[src/rtl/instr_line_refill_if.sv]
// Signal bundle between instr_line_refill, the instruction cache and instruction memory.
// slave: the refill engine; master: the cache/memory side that drives requests and read data.
interface instr_line_refill_if #(
   parameter int unsigned ADDR_W         = 16,
   parameter int unsigned WORD_W         = 16,
   parameter int unsigned WORDS_PER_LINE = 4
);
   logic                             miss_req;
   logic [ADDR_W-1:0]                miss_addr;
   logic                             miss_ack;
   logic                             flush;
   logic                             busy;
   logic                             mem_rd_en;
   logic [ADDR_W-1:0]                mem_addr;
   logic                             mem_rd_valid;
   logic [WORD_W-1:0]                mem_rd_data;
   logic                             line_valid;
   logic [ADDR_W-1:0]                line_addr;
   logic [WORD_W*WORDS_PER_LINE-1:0] line_data;

   modport master (
      output miss_req, miss_addr, flush, mem_rd_valid, mem_rd_data,
      input  miss_ack, busy, mem_rd_en, mem_addr, line_valid, line_addr, line_data
   );

   modport slave (
      input  miss_req, miss_addr, flush, mem_rd_valid, mem_rd_data,
      output miss_ack, busy, mem_rd_en, mem_addr, line_valid, line_addr, line_data
   );
endinterface

[src/rtl/instr_line_refill.sv]
// Instruction-cache line refill: fetches one line word by word from memory and returns it packed.
// Optional CRITICAL_WORD_FIRST_EN starts the fetch at the missing word and wraps within the line.
module instr_line_refill #(
   parameter int unsigned ADDR_W         = 16,
   parameter int unsigned WORD_W         = 16,
   parameter int unsigned WORDS_PER_LINE = 4
) (
   input logic                clk,
   input logic                rst_n,
   instr_line_refill_if.slave bus
);
   localparam int unsigned OFF_W = (WORDS_PER_LINE > 1) ? $clog2(WORDS_PER_LINE) : 1;
   localparam int unsigned LINE_W = WORD_W * WORDS_PER_LINE;
   localparam logic [OFF_W-1:0] LastCnt = OFF_W'(WORDS_PER_LINE - 1);

   typedef enum logic [2:0] {StIdle, StIssue, StWait, StDone, StDrain} state_e;

   state_e            state_q;
   logic [ADDR_W-1:0] base_q;
   logic [OFF_W-1:0]  off_q;
   logic [OFF_W-1:0]  cnt_q;
   logic [LINE_W-1:0] line_q;

   logic              accept;
   logic [ADDR_W-1:0] req_base;
   logic [OFF_W-1:0]  start_off;

   assign accept   = rst_n && (state_q == StIdle) && bus.miss_req && !bus.flush;
   assign req_base = bus.miss_addr & ~ADDR_W'(WORDS_PER_LINE - 1);

`ifdef CRITICAL_WORD_FIRST_EN
   assign start_off = bus.miss_addr[OFF_W-1:0];
`else
   assign start_off = '0;
`endif

   always_ff @(posedge clk or negedge rst_n) begin
      if (!rst_n) begin
         state_q <= StIdle;
         base_q  <= '0;
         off_q   <= '0;
         cnt_q   <= '0;
         line_q  <= '0;
      end else begin
         case (state_q)
            StIdle: begin
               if (accept) begin
                  base_q  <= req_base;
                  off_q   <= start_off;
                  cnt_q   <= '0;
                  state_q <= StIssue;
               end
            end
            StIssue: state_q <= bus.flush ? StIdle : StWait;
            StWait: begin
               if (bus.mem_rd_valid && bus.flush) begin
                  state_q <= StIdle;
               end else if (bus.mem_rd_valid) begin
                  line_q[off_q*WORD_W +: WORD_W] <= bus.mem_rd_data;
                  cnt_q   <= cnt_q + 1'b1;
                  // Offset wraps modulo the line, so the fetch never leaves it.
                  off_q   <= off_q + 1'b1;
                  state_q <= (cnt_q == LastCnt) ? StDone : StIssue;
               end else if (bus.flush) begin
                  state_q <= StDrain;
               end
            end
            StDone:  state_q <= StIdle;
            StDrain: if (bus.mem_rd_valid) state_q <= StIdle;
            default: state_q <= StIdle;
         endcase
      end
   end

   // A flush cancels the strobe or line pulse of the cycle it arrives in.
   assign bus.miss_ack   = accept;
   assign bus.busy       = (state_q != StIdle);
   assign bus.mem_rd_en  = (state_q == StIssue) && !bus.flush;
   assign bus.mem_addr   = base_q | ADDR_W'(off_q);
   assign bus.line_valid = (state_q == StDone) && !bus.flush;
   assign bus.line_addr  = base_q;
   assign bus.line_data  = line_q;
endmodule

[src/flat_wrapper.sv]
// flat-port wrapper written by rule: the top's interface ports become plain ports
module instr_line_refill_flat 
#(
   parameter int unsigned ADDR_W         = 16,
   parameter int unsigned WORD_W         = 16,
   parameter int unsigned WORDS_PER_LINE = 4
)
  (clk, rst_n, bus_miss_req, bus_miss_addr, bus_flush, bus_mem_rd_valid, bus_mem_rd_data, bus_miss_ack, bus_busy, bus_mem_rd_en, bus_mem_addr, bus_line_valid, bus_line_addr, bus_line_data);
  instr_line_refill_if #(.ADDR_W(ADDR_W), .WORD_W(WORD_W), .WORDS_PER_LINE(WORDS_PER_LINE)) bus_i ();
  input logic clk;
  input logic rst_n;
  input wire logic [$bits(bus_i.miss_req)-1:0] bus_miss_req;
  input wire logic [$bits(bus_i.miss_addr)-1:0] bus_miss_addr;
  input wire logic [$bits(bus_i.flush)-1:0] bus_flush;
  input wire logic [$bits(bus_i.mem_rd_valid)-1:0] bus_mem_rd_valid;
  input wire logic [$bits(bus_i.mem_rd_data)-1:0] bus_mem_rd_data;
  output wire logic [$bits(bus_i.miss_ack)-1:0] bus_miss_ack;
  output wire logic [$bits(bus_i.busy)-1:0] bus_busy;
  output wire logic [$bits(bus_i.mem_rd_en)-1:0] bus_mem_rd_en;
  output wire logic [$bits(bus_i.mem_addr)-1:0] bus_mem_addr;
  output wire logic [$bits(bus_i.line_valid)-1:0] bus_line_valid;
  output wire logic [$bits(bus_i.line_addr)-1:0] bus_line_addr;
  output wire logic [$bits(bus_i.line_data)-1:0] bus_line_data;
  assign bus_i.miss_req = bus_miss_req;
  assign bus_i.miss_addr = bus_miss_addr;
  assign bus_i.flush = bus_flush;
  assign bus_i.mem_rd_valid = bus_mem_rd_valid;
  assign bus_i.mem_rd_data = bus_mem_rd_data;
  assign bus_miss_ack = bus_i.miss_ack;
  assign bus_busy = bus_i.busy;
  assign bus_mem_rd_en = bus_i.mem_rd_en;
  assign bus_mem_addr = bus_i.mem_addr;
  assign bus_line_valid = bus_i.line_valid;
  assign bus_line_addr = bus_i.line_addr;
  assign bus_line_data = bus_i.line_data;
  instr_line_refill #(.ADDR_W(ADDR_W), .WORD_W(WORD_W), .WORDS_PER_LINE(WORDS_PER_LINE)) u_core (.clk(clk), .rst_n(rst_n), .bus(bus_i));
endmodule
[config.mk]
export PLATFORM = asap7
export DESIGN_NAME = instr_line_refill_flat
export DESIGN_NICKNAME = d
export VERILOG_FILES = /design/src/rtl/instr_line_refill_if.sv /design/src/rtl/instr_line_refill.sv /design/src/flat_wrapper.sv
export SDC_FILE = /design/constraint.sdc
export NUM_CORES = 1
export LEC_CHECK = 0
export BUFFER_PORTS_ARGS = -buffer_cell BUFx2_ASAP7_75t_R
export CORE_MARGIN = 1.2
export CORE_UTILIZATION = 52
export CORNER = BC
export CTS_CLUSTER_SIZE = 12
export DETAILED_ROUTE_END_ITERATION = 10
export GPL_TIMING_DRIVEN = 0
export HOLD_SLACK_MARGIN = 3.0
export PLACE_DENSITY = 0.81
export SLEW_MARGIN = 10
export SYNTH_ARGS = -nofsm -noshare
export SYNTH_HDL_FRONTEND = slang
export SYNTH_SLANG_ARGS = --single-unit
[constraint.sdc]
# times in ps, capacitances in fF
create_clock -name clk -period 252 [get_ports clk]
set_clock_uncertainty 5 [all_clocks]
set_input_delay 25.2 -clock clk [delete_from_list [all_inputs] [get_ports clk]]
set_output_delay 25.2 -clock clk [all_outputs]
set_load 10 [all_outputs]
Word level (Yosys, flattened, before mapping). Cells that the tools add are included.

Latch bits: 0. Bits in read-only memories: 0. Memory bits (writable): 0. Output and inout bits: 100. Bits in registers: 85. Memories kept: 0. Bits of input ports: 37. Logic and storage cells: 52.

Shift operators: 2. Divide/modulo/power cells: 0. Eq/ne operators: 10. Reduce and logical (&&, ||, !) cells: 14. Multiply operators: 0. $add $sub $neg: 3. Muxes and demuxes: 16. Bitwise gates (word level): 2. Magnitude comparators: 0.

Operators with widths (number): $bwmux 64 (1); $shift 16x34->64 const A (1); $shiftx 16x34->64 (1); $neg 6->34 (1); $or 16x2->16 (1); $mux 3 (5); $mux 2 (7); $pmux 3 s4 (1); $ne 2x2->1 const B (4); $pmux 2 s2 (2); $eq 3x2->1 const B (2); $logic_and 1x1->1 (6); $reduce_and 3->1 (2); $add 2x1->2 const B (2); $ne 4x3->1 const B (1); $reduce_and 4->1 (1); $eq 3x1->1 const B (1); $eq 3x3->1 const B (1); $logic_not 3->1 (1); $reduce_bool 3->1 (1); $eq 2x2->1 const B (1); $reduce_and 2->1 (1); $reduce_bool 2->1 (1); $logic_not 1->1 (1); $not 1->1 (1).

Logic depth before layout (Yosys ltp). Gate-level depths: netlist of run 1.

Depth in word-level cells: 6. Mapped depth: 6.

Worst setup path after synthesis of run 1. No wires, ideal clock.

Kind: register to register. Start point: register u_core.off_q[1]. End point: register u_core.line_q[38] (netlist: u_core.bus.line_data[38]). Slack: 56.2 ps. Buffers on the path: 2. Cell stages (with the launch flop): 7. Setup time: 14.7 ps. Data arrival time: 176.1 ps. Period minus slack after synthesis: 195.8 ps. Required time: 232.3 ps. Cells stage by stage: DFFASRHQNx1 -> BUFx2 -> INVx1 -> AND2x4 -> NAND2x1 -> BUFx3 -> AO21x2.

Longest elaborated chain between the ends: 3. Elaborated cells on any way between the ends: 4. Classes of those cells: add/sub: 1; shift: 2; mux: 1.

RTL lines: start: declaration (RTL line instr_line_refill.sv:20) `logic [OFF_W-1:0] off_q;`; start signal: assignment (RTL line instr_line_refill.sv:49) `off_q <= start_off;`; start signal: assignment (RTL line instr_line_refill.sv:62) `off_q <= off_q + 1'b1;`; $neg 6->34 * (RTL line instr_line_refill.sv:59) `line_q[off_q*WORD_W +: WORD_W] <= bus.mem_rd_data;`; $shiftx 16x34->64 / $shift 16x34->64 (equally long branches) (RTL line instr_line_refill.sv:59); $bwmux 64 * (RTL line instr_line_refill.sv:59); end signal: indexed assignment (RTL line instr_line_refill.sv:59); end: declaration (RTL line instr_line_refill.sv:22) `logic [LINE_W-1:0] line_q;`.

Every way passes the cells marked *; elsewhere a longest branch is shown, timed or not. A chain may end at the register's enable or synchronous reset.

Worst setup path after layout of run 1.
Start point: register u_core.state_q[0]. End point: output bus_miss_ack.

Longest elaborated chain between the ends: 4.

RTL lines: start: declaration (RTL line instr_line_refill.sv:18) `state_e state_q;`; start signal: assignment (RTL line instr_line_refill.sv:39) `state_q <= StIdle;`; start signal: assignment (RTL line instr_line_refill.sv:51) `state_q <= StIssue;`; start signal: assignment (RTL line instr_line_refill.sv:54) `StIssue: state_q <= bus.flush ? StIdle : StWait;`; $logic_not 3->1 (RTL line instr_line_refill.sv:28) `assign accept = rst_n && (state_q == StIdle) && bus.miss_req && !bus.flush;`; $logic_and 1x1->1 (3 in series) (RTL line instr_line_refill.sv:28); end: declaration (RTL line flat_wrapper.sv:17) `output wire logic [$bits(bus_i.miss_ack)-1:0] bus_miss_ack;`.

No other way between the ends.

==> results of run 1 <==
registers in the layout (all words and copies together) (netlist names):
register and count:
u_core.cnt_q 2, u_core.bus.line_data 64, u_core.bus.line_addr 14, u_core.off_q 2
u_core.state_q 3
routing by layer:
metal  track usage, %  wire (µm)  vias to the layer above
M7                  0          0                        -
M6                  0          0                        0
M5              4.637         81                        0
M4              3.242        156                       97
M3              22.59        743                      406
M2              21.74        464                     2547
M1                  -          -                     1806
cell families (layout without fill, tap and decap cells):
family / after synthesis / after routing / share of synthesized area, %
flops: 85 / 85 / 56.93
simple gates: 102 / 102 / 16.46
compound gates: 87 / 87 / 14.25
other cells: 2 / 87 / 0.1546
buf+inv: 126 / 367 / 12.21
report_power, final:
| group | switching, mW | internal, mW | leakage, nW | total, mW |
|---|---|---|---|---|
| clock | 0.190 | 0.0712 | 0.859 | 0.261 |
| combinational | 0.538 | 0.230 | 29.7 | 0.768 |
| sequential | 0.0346 | 0.456 | 8.87 | 0.491 |
| total | 0.762 | 0.757 | 39.4 | 1.52 |
through the flow:
| step | instance area, µm² | setup WS [ps] | std cells |
|---|---|---|---|
| 2_1_floorplan | 60.32 | 56.15 | 487 |
| 3_3_place_gp | 72.16 | -42.56 | 695 |
| 3_5_place_dp | 72.16 | -41.82 | 695 |
| 4_1_cts | 78.97 | 18.03 | 786 |
| 5_1_grt | 80.28 | 9.337 | 804 |
| 6_report | 80.28 | 19.16 | 804 |
timing repair:
| action | CTS | global route |
|---|---|---|
| hold buffers | 73 | 18 |
| endpoints found under the hold margin | 116 | 38 |
| setup endpoints to repair | 1 | 0 |
| setup buffers | 2 | 0 |
| resized for setup | 2 | 0 |
worst paths after layout:
path | end | slack, ps | cells past startpoint
worst max-delay path | bus_miss_ack | 19 | 4
worst min register to register | u_core.cnt_q[0] | 40 | 1
worst max register to register | u_core.bus.line_data[42] | 46 | 7
worst min-delay path | u_core.state_q[2] | 11 | 5
max in group asynchronous | u_core.bus.line_data[46] | 172 | 3
min in group asynchronous | u_core.bus.line_addr[6] | 14 | 3
area by class of cell:
type                            instances  area, µm²
Buffer                                 37      2.989
Clock buffer                           10     0.7290
Clock inverter                          6     0.5540
Fill cell                             535      26.10
Inverter                               89      3.922
Multi-Input combinational cell        189      17.38
Sequential cell                        85      32.22
Tap cell                               76      2.216
Tie cell                               87      3.805
Timing Repair Buffer                  225      16.46
worst max-delay path, delay by kind of cell (launching register included):
family	cells	cell delay [ps]
flip-flops	1	48
AND/OR/NAND/NOR	2	47
buffers and inverters	2	56
cell usage in the layout, fill, tap and decap left out, drive strengths merged:
| cell type | instances |
|---|---|
| DFFASRHQN | 85 |
| AND5 | 1 |
| AND2 | 3 |
| NAND2 | 6 |
| TIELO | 2 |
| AO21 | 81 |
| TIEHI | 85 |
| NOR2 | 16 |
| AND3 | 70 |
| AND4 | 3 |
| INV | 95 |
| OR2 | 1 |
| OA21 | 1 |
| BUF | 272 |
| OAI21 | 5 |
| OR4 | 2 |
==> results.sh, run 1 <==
export IMPL_arrival_ps=203
export IMPL_viasPerCell=6.040
export IMPL_cts_clk_slew_worst_paths_ps=32
export IMPL_async_flop_share_pct=100.0
export IMPL_wl_per_cell_um=1.799
export IMPL_hpwl_um=997.9
export IMPL_netlist_area_leader_share_pct=56.93
export IMPL_drv_cap=0
export IMPL_hp_class="input pin to register"
export IMPL_h_tree_depth=3
export IMPL_hold_viol=0
export IMPL_drt_antenna_violating_nets=0
export IMPL_grt_remaining_overflow=0
export IMPL_clock_root_buffer="BUFx2"
export IMPL_fin_util_pct=75.47
export IMPL_dieWidth_um=12.83
export IMPL_p_leak_nw=39.38
export IMPL_io_buffers=132
export IMPL_critPathCaptureType="output pin"
export IMPL_clk_latency_ps=49
export IMPL_yosysWarnings=1
export IMPL_ys_ff_latch=85
export IMPL_worstMarginPinSlew_ps=201.9
export IMPL_cts_buffer_depth=2
export IMPL_yosys_area_top_type="DFFASRHQNx1"
export IMPL_peakVddDrop_mv=8.127
export IMPL_grt_max_degree=51
export IMPL_crit_slowest_cell="DFFASRHQNx1"
export IMPL_crit_type="register to output pin"
export IMPL_die_area_um2=164.7
export IMPL_grt_pass1_wl_um=2241
export IMPL_cts_tree="done"
export IMPL_design_portCount=137
export IMPL_synth_top_cells_by_count="87 x INVx1, 85 x DFFASRHQNx1, 70 x AND3x1, 61 x AO21x1, 29 x BUFx2"
export IMPL_route_detailed_drc=0
export IMPL_synthTopCellsByArea="DFFASRHQNx1 57%, AND3x1 11%, AO21x1 9.4%, INVx1 6.7%, BUFx2 3.7%"
export IMPL_first_global_vias=4615
export IMPL_drtPass1Iterations=4
export IMPL_setup_viol=0
export IMPL_timing_critical_path_mode_cell="BUFx2"
export IMPL_synth_distinct_cells=21
export IMPL_synth_seq_area_share_pct=56.93
export IMPL_cp_max_fo=10
export IMPL_finalWirelength_um=1446
export IMPL_outcome="finished clean"
export IMPL_total_power_mw=1.520
export IMPL_crit_path_start="u_core.state_q[0]"
export IMPL_layout_drive_gt1_share_pct=42.03
export IMPL_start_util_pct=53.21
export IMPL_cp_slowest_stage_delay_ps=48
export IMPL_synth_most_common_cell="INVx1"
export IMPL_fin_nets=760
export IMPL_worst_ep_required_time_ps=222
export IMPL_num_vias=4856
export IMPL_place_gp_congestion=0.5716
export IMPL_row_count=38
export IMPL_rr_startpoint="u_core.state_q[1]"
export IMPL_report_final_slew_viol_count=0
export IMPL_holdCritStartpoint="bus_mem_rd_valid"
export IMPL_timing_hold_ws_ps=10.69
export IMPL_synthCells=402
export IMPL_synthFlopType="DFFASRHQNx1"
export IMPL_clock_sinks=85
export IMPL_startpoint_type="register"
export IMPL_fp_dieH_um=12.83
export IMPL_syn_area_um2=56.60
export IMPL_period_share_pct=92.40
export IMPL_core_area_um2=106.4
export IMPL_period_minus_slack_ps=232.8
export IMPL_fin_tns_setup_ps=0
export IMPL_first_iter_violations=71
export IMPL_track_usage_pct=10.66
export IMPL_syn_to_final_growth_pct=41.83
export IMPL_rsz0062_at_grt="no"
export IMPL_p_per_area_mw_per_mm2=18930
export IMPL_synth_area_per_cell_um2=0.1408
export IMPL_cts_buffers=9
export IMPL_slew_headroom_pct=36.89
export IMPL_path_cells="AND4x1, AND3x1, BUFx2, BUFx2"
export IMPL_diodes=0
export IMPL_fmax_mhz=4295
Note: power is estimated with default switching activity, not from simulation.
==> inputs of run 2 (changes only) <==
- SETUP_SLACK_MARGIN: default -> 20.0
==> run 2 against run 1 <==
  * Global-route usage down 0.12 points
  * Critical path depth up 1
  * Clock power about the same
  * Core utilization up 0.082 points
  * Setup slack better by 8.6 ps
  * Critical path type unchanged
  * Largest cell class unchanged
==> results.sh, run 2 (synthesis gave the netlist of run 1 again) <==
export IMPL_outcome="finished clean"
export IMPL_place_ws_ps=-41.82
export IMPL_drv_cap=0
export IMPL_track_usage_pct=10.53
export IMPL_startpoint_type="register"
export IMPL_finalWirelength_um=1438
export IMPL_worst_ep_required_time_ps=222
export IMPL_num_vias=4865
export IMPL_dpl_cell_area_um2=72.16
export IMPL_p_leak_nw=39.61
export IMPL_design_area_um2=80.37
export IMPL_first_iter_violations=93
export IMPL_die_area_um2=164.7
export IMPL_p_per_area_mw_per_mm2=18920
export IMPL_peakVddDrop_mv=8.111
export IMPL_cts_tree="done"
export IMPL_grt_remaining_overflow=0
export IMPL_arrival_ps=194
export IMPL_start_util_pct=53.21
export IMPL_drt_antenna_violating_nets=0
export IMPL_wl_per_cell_um=1.791
export IMPL_fin_nets=759
export IMPL_cts_clk_slew_worst_paths_ps=32
export IMPL_final_common_cell="BUFx2"
export IMPL_cts_buffers=9
export IMPL_hp_class="input pin to register"
export IMPL_multiInputGateArea_um2=17.38
export IMPL_slew_headroom_pct=49.45
export IMPL_layout_drive_gt1_share_pct=41.95
export IMPL_path_cells="BUFx3, BUFx3, INVx1, AND4x1, BUFx2"
export IMPL_grt_pass1_wl_um=2220
export IMPL_place_gp_congestion=0.5716
export IMPL_clock_root_buffer="BUFx2"
export IMPL_hpwl_um=997.9
export IMPL_diodes=0
export IMPL_viasPerCell=6.059
export IMPL_dieWidth_um=12.83
export IMPL_fin_tns_setup_ps=0
export IMPL_final_seq_area_um2=32.22
export IMPL_fmax_mhz=4459
export IMPL_critPathCaptureType="output pin"
export IMPL_report_final_slew_viol_count=0
export IMPL_clock_sinks=85
export IMPL_drtPass1Iterations=4
export IMPL_nFillCells=535
export IMPL_cp_slowest_stage_delay_ps=48
export IMPL_largest_reg_flops=64
export IMPL_period_share_pct=88.99
export IMPL_timing_critical_path_mode_cell="BUFx3"
export IMPL_cp_num_buf_inv=4
export IMPL_design_portCount=137
export IMPL_clk_latency_ps=49
export IMPL_period_minus_slack_ps=224.2
export IMPL_worstMarginPinSlew_ps=161.8
export IMPL_h_tree_depth=3
export IMPL_hold_viol=0
export IMPL_row_count=38
export IMPL_crit_type="register to output pin"
export IMPL_cp_top_family="buffers and inverters"
export IMPL_rsz0062_at_grt="yes"
export IMPL_crit_slowest_cell="DFFASRHQNx1"
export IMPL_route_detailed_drc=0
export IMPL_core_area_um2=106.4
export IMPL_setup_viol=0
export IMPL_cts_buffer_depth=2
export IMPL_fin_util_pct=75.55
export IMPL_fp_dieH_um=12.83
export IMPL_layout_common_cells="256 x BUFx2, 87 x INVx1, 85 x DFFASRHQNx1, 85 x TIEHIx1, 70 x AND3x1"
export IMPL_first_global_vias=4597
export IMPL_io_buffers=132
export IMPL_grt_max_degree=86
export IMPL_syn_to_final_growth_pct=41.99
export IMPL_cp_max_fo=6
export IMPL_layout_setup_ws_ps=27.76
==> run 2: path summary, 6_finish.rpt <==
| check | from | to | slack, ps | cells past startpoint |
|---|---|---|---|---|
| max reg2reg | u_core.state_q[1] | u_core.bus.line_data[42] | 46 | 7 |
| max | u_core.state_q[0] | bus_mem_rd_en | 28 | 5 |
| min in group asynchronous | rst_n | u_core.state_q[2] | 6 | 4 |
| min | bus_miss_addr[4] | u_core.bus.line_addr[4] | 6 | 4 |
| min reg2reg | u_core.cnt_q[0] | u_core.cnt_q[0] | 40 | 1 |
| max in group asynchronous | rst_n | u_core.bus.line_data[28] | 179 | 4 |
==> run 2: where the power goes <==
group	internal [mW]	switching (mW)
Sequential	0.456	0.0345
Combinational	0.231	0.538
Clock	0.0713	0.190
==> run 2: through the flow <==
step	hold slack, ps	power (mW)	instances
global route	3.032	1.562	803
floorplan	3.297	1.059	487
global placement	35.02	1.221	695
finish	5.533	1.521	803
CTS	3.029	1.513	785
detailed placement	35.20	1.227	695
==> run 2: metal layers <==
| metal | GRT usage [%] | wire [µm] |
|---|---|---|
| M7 | 0 | 0 |
| M5 | 4.438 | 75 |
| M3 | 22.55 | 748 |
| M6 | 0 | 0 |
| M2 | 21.32 | 437 |
| M4 | 3.242 | 177 |
==> run 2: area by class of cell <==
| type | count | area share [%] |
|---|---|---|
| Clock inverter | 6 | 0.6894 |
| Timing Repair Buffer | 224 | 20.57 |
| Clock buffer | 10 | 0.9071 |
| Inverter | 89 | 4.880 |
| Multi-Input combinational cell | 189 | 21.63 |
| Sequential cell | 85 | 40.09 |
| Tap cell | 76 | 2.758 |
| Tie cell | 87 | 4.735 |
| Buffer | 37 | 3.737 |
==> run 2: worst min-delay path, delay by kind of cell <==
kind	cells	cell delay, ps
compound gates	1	14
buf+inv	3	35
==> run 2: repair_timing <==
item                                    4_1_cts  5_1_grt
endpoints found under the setup margin        1        1
setup buffers                                 2        1
hold endpoints to repair                    166       40
hold buffers                                 72       17
==> inputs of run 3 (changes only) <==
- BUFFER_PORTS_ARGS: -buffer_cell BUFx2_ASAP7_75t_R -> -buffer_cell BUFx3_ASAP7_75t_R
==> run 3 against run 2 <==
  * Register-to-register slack worse by 2 ps
  * Power up 5.3%
  * Via count up 0.49%
  * Largest power group unchanged
  * Worst hold slack worse by 2.9 ps
  * First-iteration DRC count up 33%
  * Non-clock buffer count up 5
  * Global-route usage up 0.19 points
  * Wire length up 0.90%
  * Combinational power up 5.5%
  * Setup slack better by 2.4 ps
  * Highest routed layer unchanged
  * Count of clock-buffer cells in the layout up 2
==> results.sh, run 3 (synthesis gave the netlist of run 1 again) <==
export IMPL_outcome="finished clean"
export IMPL_critPathCaptureType="output pin"
export IMPL_clock_sinks=85
export IMPL_track_usage_pct=10.73
export IMPL_p_leak_nw=43.46
export IMPL_routed_wl_m3_um=753
export IMPL_timing_hold_ws_ps=2.656
export IMPL_diodes=0
export IMPL_peakVddDrop_mv=9.260
export IMPL_cts_buffers=9
export IMPL_report_final_slew_viol_count=0
export IMPL_rr_startpoint="u_core.state_q[1]"
export IMPL_viasPerCell=6.051
export IMPL_clk_latency_ps=48
export IMPL_reg2reg_to="u_core.bus.line_data[42]"
export IMPL_cp_slowest_stage_delay_ps=48
export IMPL_crit_type="register to output pin"
export IMPL_grt_max_degree=86
export IMPL_dpl_cell_area_um2=74.08
export IMPL_startpoint_type="register"
export IMPL_cp_max_fo=10
export IMPL_final_seq_area_um2=32.22
export IMPL_finalWirelength_um=1451
export IMPL_nFillCells=508
export IMPL_drt_antenna_violating_nets=0
export IMPL_clock_root_buffer="BUFx2"
export IMPL_largest_reg_flops=64
export IMPL_slew_headroom_pct=58.53
export IMPL_timing_critical_path_mode_cell="BUFx3"
export IMPL_place_gp_congestion=0.5628
export IMPL_drv_cap=0
export IMPL_hold_viol=0
export IMPL_cts_tree="done"
export IMPL_fp_dieH_um=12.83
export IMPL_hp_class="input pin to async pin"
export IMPL_first_global_vias=4615
export IMPL_final_common_cell="BUFx3"
export IMPL_die_area_um2=164.7
export IMPL_wl_per_cell_um=1.796
export IMPL_worstMarginPinSlew_ps=132.7
export IMPL_layout_common_cells="139 x BUFx3, 132 x BUFx2, 87 x INVx1"
export IMPL_r2r_slack_ps=44
export IMPL_arrival_ps=192
export IMPL_fmax_mhz=4508
export IMPL_start_util_pct=53.21
export IMPL_period_minus_slack_ps=221.8
export IMPL_cts_buffer_depth=2
export IMPL_drt_m2_wl_um=460
export IMPL_row_count=38
export IMPL_place_ws_ps=-0.3314
export IMPL_worst_ep_required_time_ps=222
export IMPL_design_portCount=137
export IMPL_period_share_pct=88.03
export IMPL_h_tree_depth=3
export IMPL_dieWidth_um=12.83
export IMPL_first_iter_violations=124
export IMPL_cts_clk_slew_worst_paths_ps=30
export IMPL_layout_drive_gt1_share_pct=42.35
export IMPL_setup_viol=0
export IMPL_num_vias=4889
export IMPL_hpwl_um=1009
export IMPL_fin_util_pct=77.91
export IMPL_crit_slowest_cell="DFFASRHQNx1"
export IMPL_design_area_um2=82.87
export IMPL_layout_setup_ws_ps=30.17
export IMPL_core_area_um2=106.4
export IMPL_reg2reg_depth=7
export IMPL_m4WireLength_um=173
export IMPL_grt_pass1_wl_um=2285
export IMPL_route_detailed_drc=0
export IMPL_io_buffers=132
export IMPL_multiInputGateArea_um2=17.38
export IMPL_drtPass1Iterations=4
export IMPL_syn_to_final_growth_pct=46.42
export IMPL_total_power_mw=1.601
export IMPL_fin_nets=764
export IMPL_p_per_area_mw_per_mm2=19320
export IMPL_path_cells="AND4x1, AND3x1, BUFx3, BUFx3"
export IMPL_grt_remaining_overflow=0
export IMPL_rsz0062_at_grt="no"
==> run 3: changes by cell type in the layout (fill, tap and decap cells not counted), moves of 2 or more <==
| cell | change |
|---|---|
| BUFx3 | +129 |
| BUFx2 | -124 |
| INVx4 | -4 |
| BUFx12 | +2 |
| INVx3 | +2 |
==> run 3: metal layers <==
layer | vias to the layer above | share of wire, % | track usage (%)
M6 | 0 | 0 | 0
M1 | 1814 | - | -
M4 | 85 | 12 | 3.484
M2 | 2565 | 32 | 22.63
M5 | 0 | 4.3 | 4.064
M7 | - | 0 | 0
M3 | 425 | 52 | 22.44
==> run 3: worst max-delay path by stage <==
stage	cells past startpoint	from	slack (ps)	to
4_1_cts	4	u_core.state_q[1]	26	bus_miss_ack
5_1_grt	4	u_core.state_q[1]	22	bus_miss_ack
3_5_place_dp	5	rst_n	-0.3	bus_miss_ack
6_report	4	u_core.state_q[1]	30	bus_miss_ack
2_1_floorplan	6	u_core.off_q[1]	56	u_core.bus.line_data[38]
3_3_place_gp	5	rst_n	3	bus_miss_ack
==> run 3: stage by stage <==
step	cells	setup TNS, ps
final	808	0
after CTS	788	0
after detailed placement	695	-0.3314
after global placement	695	0
after floorplan	487	0
after global routing	808	0
==> run 3: area by class of cell <==
cell class | instances | share of cell area, %
plain buffers | 37 | 3.624
flip-flops and latches | 85 | 38.88
clock inverters | 4 | 0.4222
inverters | 89 | 4.733
repair buffers | 229 | 22.66
multi-input cells | 189 | 20.97
clock buffers | 12 | 1.443
well taps | 76 | 2.674
tie cells | 87 | 4.592
==> run 3: worst max-delay path, delay by kind of cell (launching register included) <==
family	cells	cell delay, ps
buffers and inverters	2	46
AND/OR/NAND/NOR	2	48
flip-flops	1	48
==> run 3: power breakdown <==
part	internal (mW)	total (mW)	switching, mW
clock network	0.118	0.299	0.181
registers	0.456	0.491	0.0350
logic	0.271	0.811	0.540
total	0.846	1.60	0.756
==> run 3: what timing repair did <==
item                                    CTS  global route
hold buffers                             75            20
setup buffers                             2             0
hold endpoints to repair                166            32
endpoints found under the setup margin    1             1
